## src/rtl/pipeline_ctrl_pkg.sv

```systemverilog
// rtl/pipeline_ctrl_pkg.sv - shared state encoding and strobe constants for the stall controller
package pipeline_ctrl_pkg;

   typedef enum logic [1:0] {
      RUN    = 2'd0,
      I_MISS = 2'd1,
      D_MISS = 2'd2,
      TRAP   = 2'd3
   } stall_state_t;

   localparam logic [2:0] RES_SRC_LOAD = 3'b001;

   // Stall vector order is {f, d, e, m, wb}; flush vector order is {d, e, m}.
   localparam logic [4:0] STALL_NONE = 5'b00000;
   localparam logic [4:0] STALL_ALL  = 5'b11111;
   localparam logic [4:0] STALL_F    = 5'b10000;
   localparam logic [4:0] STALL_FD   = 5'b11000;

   localparam logic [2:0] FLUSH_NONE = 3'b000;
   localparam logic [2:0] FLUSH_D    = 3'b100;
   localparam logic [2:0] FLUSH_E    = 3'b010;
   localparam logic [2:0] FLUSH_DE   = 3'b110;
   localparam logic [2:0] FLUSH_DEM  = 3'b111;

endpackage

```

## src/rtl/sat_counter.sv

```systemverilog
// rtl/sat_counter.sv - saturating event counter with synchronous clear
module sat_counter #(
   parameter int CNT_W = 32
) (
   input  logic             i_clk,
   input  logic             i_arst,
   input  logic             i_inc,
   input  logic             i_clr,
   output logic [CNT_W-1:0] o_count
);

   always_ff @(posedge i_clk or posedge i_arst) begin
      if (i_arst) begin
         o_count <= '0;
      end else if (i_clr) begin
         o_count <= '0;
      end else if (i_inc && (o_count != {CNT_W{1'b1}})) begin
         o_count <= o_count + CNT_W'(1);
      end
   end

endmodule

```

## src/rtl/pipeline_stall_ctrl.sv

```systemverilog
// rtl/pipeline_stall_ctrl.sv - per-stage stall/flush sequencer for the five-stage pipeline
module pipeline_stall_ctrl
   import pipeline_ctrl_pkg::*;
#(
   parameter int REG_ADDR_W = 5,
   parameter int CNT_W      = 32
) (
   input  logic                  i_clk,
   input  logic                  i_arst,
   input  logic                  i_instr_miss,
   input  logic                  i_instr_fill_done,
   input  logic                  i_data_miss,
   input  logic                  i_data_fill_done,
   input  logic [REG_ADDR_W-1:0] i_rs1_addr_d,
   input  logic [REG_ADDR_W-1:0] i_rs2_addr_d,
   input  logic [REG_ADDR_W-1:0] i_rd_addr_e,
   input  logic [2:0]            i_result_src_e,
   input  logic                  i_reg_we_e,
   input  logic                  i_branch_mispred_e,
   input  logic                  i_ecall_wb,
   input  logic                  i_cnt_clr,
   output logic                  o_stall_f,
   output logic                  o_stall_d,
   output logic                  o_stall_e,
   output logic                  o_stall_m,
   output logic                  o_stall_wb,
   output logic                  o_flush_d,
   output logic                  o_flush_e,
   output logic                  o_flush_m,
   output logic                  o_trap_redirect,
   output logic [1:0]            o_state,
   output logic [CNT_W-1:0]      o_stall_cycles
);

   stall_state_t state, state_nxt;
   logic         instr_pend, instr_pend_nxt;
   logic         instr_done, instr_done_nxt;
   logic         load_use;
   logic [4:0]   stall;
   logic [2:0]   flush;
   logic         trap;

   assign load_use = i_reg_we_e && (i_result_src_e == RES_SRC_LOAD) && (i_rd_addr_e != '0) &&
                     ((i_rd_addr_e == i_rs1_addr_d) || (i_rd_addr_e == i_rs2_addr_d));

   always_ff @(posedge i_clk or posedge i_arst) begin
      if (i_arst) begin
         state      <= RUN;
         instr_pend <= 1'b0;
         instr_done <= 1'b0;
      end else begin
         state      <= state_nxt;
         instr_pend <= instr_pend_nxt;
         instr_done <= instr_done_nxt;
      end
   end

   always_comb begin
      state_nxt      = state;
      instr_pend_nxt = instr_pend;
      instr_done_nxt = instr_done;
      stall          = STALL_NONE;
      flush          = FLUSH_NONE;
      trap           = 1'b0;
      unique case (state)
         RUN: begin
            if (i_ecall_wb) begin
               flush     = FLUSH_DEM;
               trap      = 1'b1;
               state_nxt = TRAP;
            end else if (i_data_miss) begin
               stall     = STALL_ALL;
               state_nxt = D_MISS;
            end else if (i_instr_miss) begin
               stall     = STALL_F;
               flush     = FLUSH_D;
               state_nxt = I_MISS;
            end else if (i_branch_mispred_e) begin
               flush = FLUSH_DE;
            end else if (load_use) begin
               stall = STALL_FD;
               flush = FLUSH_E;
            end
         end
         I_MISS: begin
            if (i_ecall_wb) begin
               flush     = FLUSH_DEM;
               trap      = 1'b1;
               state_nxt = TRAP;
            end else if (i_data_miss) begin
               // Park the instruction miss; remember whether its refill already landed.
               stall          = STALL_ALL;
               instr_pend_nxt = 1'b1;
               instr_done_nxt = i_instr_fill_done;
               state_nxt      = D_MISS;
            end else begin
               stall = STALL_F;
               flush = i_branch_mispred_e ? FLUSH_DE : FLUSH_D;
               if (i_instr_fill_done) begin
                  state_nxt = RUN;
               end
            end
         end
         D_MISS: begin
            stall = STALL_ALL;
            if (i_instr_fill_done) begin
               instr_done_nxt = 1'b1;
            end
            if (i_data_fill_done) begin
               state_nxt      = (instr_pend && !(instr_done || i_instr_fill_done)) ? I_MISS : RUN;
               instr_pend_nxt = 1'b0;
               instr_done_nxt = 1'b0;
            end
         end
         TRAP: begin
            flush     = FLUSH_DEM;
            state_nxt = RUN;
         end
         default: state_nxt = RUN;
      endcase
      if (i_arst) begin
         stall = STALL_NONE;
         flush = FLUSH_NONE;
         trap  = 1'b0;
      end
   end

   assign {o_stall_f, o_stall_d, o_stall_e, o_stall_m, o_stall_wb} = stall;
   assign {o_flush_d, o_flush_e, o_flush_m}                        = flush;
   assign o_trap_redirect                                          = trap;
   assign o_state                                                  = state;

   sat_counter #(
      .CNT_W (CNT_W)
   ) u_stall_cnt (
      .i_clk   (i_clk),
      .i_arst  (i_arst),
      .i_inc   (|stall),
      .i_clr   (i_cnt_clr),
      .o_count (o_stall_cycles)
   );

endmodule

```

## config.mk

```make
export PLATFORM = asap7
export DESIGN_NAME = pipeline_stall_ctrl
export DESIGN_NICKNAME = d
export VERILOG_FILES = /design/src/rtl/pipeline_ctrl_pkg.sv /design/src/rtl/sat_counter.sv /design/src/rtl/pipeline_stall_ctrl.sv
export SDC_FILE = /design/constraint.sdc
export NUM_CORES = 1
export LEC_CHECK = 0
export ABC_CLOCK_PERIOD_IN_PS = 360
export BUFFER_PORTS_ARGS = -buffer_cell BUFx2_ASAP7_75t_R
export CORE_MARGIN = 1.5
export CORE_UTILIZATION = 50
export CORNER = TC
export DETAILED_ROUTE_END_ITERATION = 16
export PLACE_DENSITY = 0.83
export RECOVER_POWER = 50
export SYNTH_ARGS = -nofsm -noshare
export SYNTH_HDL_FRONTEND = slang
export SYNTH_HIERARCHICAL = 1
export SYNTH_MINIMUM_KEEP_SIZE = 0
export SYNTH_SLANG_ARGS = --single-unit
```

## constraint.sdc

```tcl
# times in ps, capacitances in fF
create_clock -name i_clk -period 360 [get_ports i_clk]
set_clock_uncertainty 5 [all_clocks]
set_input_delay 72 -clock i_clk [delete_from_list [all_inputs] [get_ports i_clk]]
set_output_delay 72 -clock i_clk [all_outputs]
set_load 0.5 [all_outputs]
```

==> impl_metrics.tcl, run 1 <==
set metrics [dict create \
    ir_drop_uv 2100 \
    maxSlewHeadroom_pct 52.54 \
    timing.rr.end "u_stall_cnt/o_count[20]" \
    die_area_sq_um 139.1 \
    worstPathRequired_ps 283 \
    wire_per_inst_um 1.885 \
    path_class "register to output pin" \
    core_region_area_sq_um 75.58 \
    routed_wirelength_um 937 \
    clkTransAtPathRegs_ps 31 \
    grt_use_total_pct 8.317 \
    use_m2_pct 17.33 \
    insertion_delay_ps 52 \
    die_x_um 11.79 \
    busiest_layer "M2" \
    drt_iter0_drc 104 \
    synth-xor-area-share_pct 4.977 \
    worst_pin_slew_ps 151.9 \
    seqCellArea_sq_um 13.65 \
    io_buffers 70 \
    placed_cell_area_sq_um 49.11 \
    clock_path_buffers 2 \
    syn-cell-area_sq_um 38.67 \
    gp_congestion 0.5723 \
    end_kind "output pin" \
    synth_comb_area_leader "simple AND/OR/NAND/NOR gates" \
    hold_start "i_data_fill_done" \
    rows 32 \
    period_share_pct 97.49 \
    via_per_inst 6.678 \
    max_clock_freq_mhz 2849 \
    stdcell_area_sq_um 49.98 \
    postSynth.asyncResetShare_pct 100.0 \
    netlist_top_cells_area "DFFASRHQNx1, INVx1, OA21x2" \
    diodes 0 \
    worstHoldPathType "input pin to register" \
    cts_sinks 36 \
    synthSimpleGateAreaFrac_pct 29.56 \
    dp_cells 488 \
    synth.most_common_cell "INVx1" \
    synth_fa_ha_area_share_pct 0 \
    p_per_area_nw_per_um2 7056 \
    holdWs_ps 37.00 \
    synth_top_cell_by_area "DFFASRHQNx1" \
    setup_tns_ps 0 \
    drive_above_1_share_pct 39.03 \
    gr-usage-m3_pct 17.04 \
    grt_pass1_vias 3233 \
    drv_slew 0 \
    place.detailed.hpwl_um 750.9 \
    htree_levels 2 \
    dpl_worst_slack_ps -18.76 \
    grt_util_m4_pct 4.138 \
    crit_arrival_ps 274 \
    antenna_left 0 \
    synth_flop_cell "DFFASRHQNx1" \
    initial_core_util_pct 51.16 \
    setup_ws_ps 9.020 \
    ys_seq_area_share_pct 35.29 \
    holdPathStages 3 \
    path_max_fanout 6 \
    finalCriticalPeriod_ps 351.0 \
    finish.utilization_pct 66.13 \
    min_to "o_state[1]" \
    syn_avg_cell_area_sq_um 0.1285 \
    cts_root_buffer "BUFx2" \
    hold_buffers 0 \
    fin_nets 461 \
    status "complete, no violations" \
    grt.overflow.total 0 \
    startpoint_type "register" \
    syn_inst 301 \
    power.leakage_nw 39.66 \
    max_stage_delay_ps 77 \
    crit_slowest_cell "DFFASRHQNx1" \
    grt_pass1_wl_mm 1.520 \
    ys_ff_latch 36 \
    reg2reg_slack_ps 17 \
    synthDistinctLibCells 35 \
    r2r_cells 10 \
    fin_cells 497 \
    synth_compound_area_share_pct 21.27 \
    drv_cap 0 \
    setup-violations-final 0 \
    cts_tree "built" \
    cts_made_buffers 5 \
    areaGrowthSynthToFinish_pct 29.26 \
    pin_count 71 \
    post-route-drc-count 0 \
    rr_startpoint "o_state[1]" \
    path_cells "INVx2 > BUFx6f > AO21x1 > AO221x1 > OA211x2 > BUFx2" \
    ys_warn_count 33 \
    vias 3319 \
    drt_pass1_iterations 3 \
    grt_max_degree 33 \
    finalPower_mw 0.3526 \
    fp.dieH_um 11.79 \
    multi_input_area_sq_um 21.58 \
    yosysTopAreaCellShare_pct 35.29 \
    final-hold-violation-count 0 \
    netlist_top_cells_count "INVx1, DFFASRHQNx1, OR3x1" \
    fillers 425 \
]
==> worst max-delay path: cells and delay by family, from the launching register on <==
family / cells / cell delay [ps]
flops: 1 / 77
compound gates: 3 / 84
buf+inv: 3 / 61
==> cell usage in the layout (no fill, tap or decap), drive strengths merged, types with 12 or more instances in the layout <==
cell	count
OA21	19
DFFASRHQN	36
NAND2	15
TIEHI	36
AO21	14
AND3	15
OR4	14
OR3	23
INV	50
BUF	112
XNOR2	12
==> routing by layer <==
| metal | part of all wire [%] | wire length, um | up-vias |
|---|---|---|---|
| M1 | - | - | 1293 |
| M2 | 32 | 300 | 1779 |
| M3 | 50 | 473 | 223 |
| M4 | 15 | 136 | 24 |
| M5 | 2.8 | 26 | 0 |
| M6 | 0 | 0 | 0 |
| M7 | 0 | 0 | - |
==> power by group <==
part	switching (mW)	leakage (nW)	internal (mW)
Sequential	0.00986	5.18	0.0823
Combinational	0.0923	33.7	0.0976
Clock	0.0378	0.819	0.0327
==> flip-flops by register name (all words and copies together) (netlist names) <==
signal,count
o_state,2
instr_done,1
u_stall_cnt/o_count,32
instr_pend,1
==> worst max-delay path by stage <==
stage / slack, ps / start / end / cells after the start
after floorplan: 3 / i_rs2_addr_d[1] / u_stall_cnt/o_count[6] / 9
final: 9 / o_state[1] / o_flush_e / 6
after global placement: -14 / i_rd_addr_e[1] / u_stall_cnt/o_count[31] / 10
after global routing: -2 / o_state[1] / o_flush_e / 6
after detailed placement: -19 / i_rd_addr_e[1] / u_stall_cnt/o_count[31] / 10
after CTS: 3 / o_state[1] / o_flush_e / 6
==> kinds of logic after synthesis <==
group | count (synthesis)
XOR/XNOR | 12
flip-flops | 36
other | 2
buffers and inverters | 64
AO/OA/AOI/OAI | 70
AND/OR/NAND/NOR | 117
==> timing repair <==
item,4_1_cts,5_1_grt
setup buffers,0,2
endpoints found under the setup margin,0,2
gates resized for setup,0,2
hold endpoints to repair,0,0
==> cell type report <==
| class | count | share of cell area [%] |
|---|---|---|
| Multi-Input combinational cell | 199 | 43.17 |
| Inverter | 50 | 4.405 |
| Clock buffer | 7 | 1.429 |
| Tie cell | 36 | 3.151 |
| Tap cell | 64 | 3.734 |
| Sequential cell | 36 | 27.30 |
| Timing Repair Buffer | 105 | 16.80 |
(Power assumes the default switching activity.)
==> run 2, diff against run 1 <==
- ABC_AREA: unset -> 1
- CORE_UTILIZATION: 50 -> 52
- GPL_TIMING_DRIVEN: unset -> 0
==> run 2 against run 1 <==
Power rose by 21%. Die area rose by 16%. Core utilization rose by 2.0 points. Sequential power rose by 6.3%. Clock power rose by 7.4%. Hold slack got worse by 19 ps. Fmax fell by 0.58%. Global-route usage fell by 0.065 points. Combinational power rose by 34%. Sequential share of layout area fell by 5.2 points.
==> impl_metrics.tcl, run 2 <==
set metrics [dict create \
    end_kind "register" \
    syn_inst 386 \
    postSynth.asyncResetShare_pct 100.0 \
    synth_top_cell_by_area "DFFASRHQNx1" \
    die_x_um 12.68 \
    routed_wirelength_mm 1.109 \
    worstPathRequired_ps 390 \
    fin_nets 564 \
    largest_register_ffs 32 \
    ys_seq_area_share_pct 28.03 \
    clock_path_buffers 2 \
    startpoint_type "register" \
    antenna_left 0 \
    gp_congestion 0.5562 \
    place.detailed.hpwl_um 854.2 \
    cts_tree "built" \
    worstHoldPathType "input pin to register" \
    vias 3805 \
    cts_sinks 36 \
    rsz0062_at_grt "true" \
    insertion_delay_ps 55 \
    wire_per_inst_um 1.827 \
    path_max_fanout 10 \
    power.leakage_nw 50.06 \
    drt_iter0_drc 89 \
    synthDistinctLibCells 29 \
    htree_levels 2 \
    fillers 467 \
    pin_count 71 \
    maxSlewHeadroom_pct 9.710 \
    period_share_pct 98.06 \
    netlist_top_cells_count "INVx1, NAND2x1, NOR2x1" \
    die_area_sq_um 160.7 \
    syn-cell-area_sq_um 48.68 \
    final_common_cell "BUFx2" \
    synth_flop_cell "DFFASRHQNx1" \
    yosysTopAreaCellShare_pct 28.03 \
    areaGrowthSynthToFinish_pct 27.10 \
    core_region_area_sq_um 90.83 \
    path_class "register to register" \
    diodes 0 \
    final_cell_mix "BUFx2, INVx1, NAND2x1" \
    finalPower_mw 0.4272 \
    regMostFlops "u_stall_cnt/o_count" \
    drive_above_1_share_pct 34.64 \
    ys_ff_latch 36 \
    hold_buffers 0 \
    grt_pass1_vias 3640 \
    grt_pass1_wl_mm 1.740 \
    crit_arrival_ps 383 \
    netlist_top_cells_area "DFFASRHQNx1, OAI21x1, NAND3x1" \
    fp.dieH_um 12.68 \
    grt_use_total_pct 8.253 \
    ir_drop_uv 2278 \
    drv_cap 0 \
    max_clock_freq_mhz 2833 \
    initial_core_util_pct 53.60 \
    via_per_inst 6.269 \
    clkTransAtPathRegs_ps 38 \
    drt_pass1_iterations 4 \
    finalCriticalPeriod_ps 353.0 \
    cts_made_buffers 5 \
    worst_pin_slew_ps 288.9 \
    setup-violations-final 0 \
    syn_avg_cell_area_sq_um 0.1261 \
    p_per_area_nw_per_um2 6904 \
    cts_root_buffer "BUFx2" \
    grt.overflow.total 0 \
    io_buffers 70 \
    rows 35 \
    grt_max_degree 33 \
    drv_slew 0 \
    final-hold-violation-count 0 \
    finish.utilization_pct 68.12 \
    status "complete, no violations" \
    ys_warn_count 33 \
    post-route-drc-count 0 \
]
run 2: cell types whose count changed after synthesis, sizes merged, moves of 10 or more:
cell / delta
NAND2: +46
NAND3: +32
OR4: -13
INV: +11
OR3: -22
AND4: -10
XOR2: +18
NOR2: +46
OR5: -10
OA21: -15
OAI21: +38
run 2: repair_timing:
action | in CTS | in global routing
setup endpoints to repair | 26 | 24
resized for setup | 1 | 9
setup buffers | 14 | 25
pin swaps | 1 | 9
run 2: where the power goes:
| part | switching, mW | total, mW | internal [mW] |
|---|---|---|---|
| sequential | 0.00826 | 0.0979 | 0.0896 |
| clock | 0.0419 | 0.0757 | 0.0338 |
| combinational | 0.137 | 0.254 | 0.116 |
run 2: path summary, 6_finish.rpt:
path | from | endpoint | slack (ps) | cells past startpoint
worst min-delay path | i_cnt_clr | u_stall_cnt/o_count[4] | 18 | 2
worst max-delay path | u_stall_cnt/o_count[17] | u_stall_cnt/o_count[21] | 7 | 9
min in group asynchronous | i_arst | instr_pend | 27 | 2
max in group asynchronous | i_arst | u_stall_cnt/o_count[29] | 206 | 2
worst min register to register | instr_done | instr_done | 65 | 2
worst max register to register | u_stall_cnt/o_count[17] | u_stall_cnt/o_count[21] | 7 | 9
run 2: final cells by class:
cell class / count / area (sq um) / area share, %
Tap cell: 70 / 2.041 / 3.299
Buffer: 11 / 1.050 / 1.697
Clock buffer: 7 / 0.7144 / 1.155
Multi-Input combinational cell: 276 / 31.38 / 50.71
Inverter: 61 / 2.785 / 4.500
Timing Repair Buffer: 109 / 8.617 / 13.93
Sequential cell: 36 / 13.65 / 22.05
Tie cell: 36 / 1.575 / 2.545
Clock inverter: 1 / 0.07290 / 0.1178
run 2: worst max-delay path, stage by stage (launching register included):
cell	delay [ps]
DFFASRHQNx1	80
NOR2x1	26
NAND2x1	30
NOR2x1	29
NAND2x1	28
OAI21x1	26
INVx2	24
NAND2x2	28
BUFx6f	35
OAI21x1	17
run 2: per-layer routing:
metal / GRT usage, % / wire (um) / up-vias
M1: - / - / 1475
M2: 17.52 / 374 / 2055
M3: 17.20 / 576 / 219
M4: 1.930 / 95 / 56
M5: 3.492 / 63 / 0
M6: 0 / 0 / 0
M7: 0 / 0 / -
run 2: kinds of logic (layout without fill, tap and decap cells):
| family | count (synthesis) | after routing | share of synthesized area, % |
|---|---|---|---|
| simple gates | 173 | 173 | 37.50 |
| compound gates | 77 | 77 | 18.03 |
| buf+inv | 72 | 189 | 7.697 |
| flops | 36 | 36 | 28.03 |
| xor+xnor | 26 | 26 | 8.565 |
| other cells | 2 | 36 | 0.1797 |
run 2: stage by stage:
stage	cell area, sq um	instances	hold WS, ps	setup slack [ps]	setup TNS (ps)
2_1_floorplan	50.17	420	59.34	14.88	0
3_3_place_gp	57.31	560	64.62	-32.96	-693.7
3_5_place_dp	57.31	560	64.46	-37.70	-848.6
4_1_cts	59.41	582	18.25	0.1709	0
5_1_grt	61.88	607	14.61	-2.526	-12.52
6_report	61.88	607	17.96	6.979	0
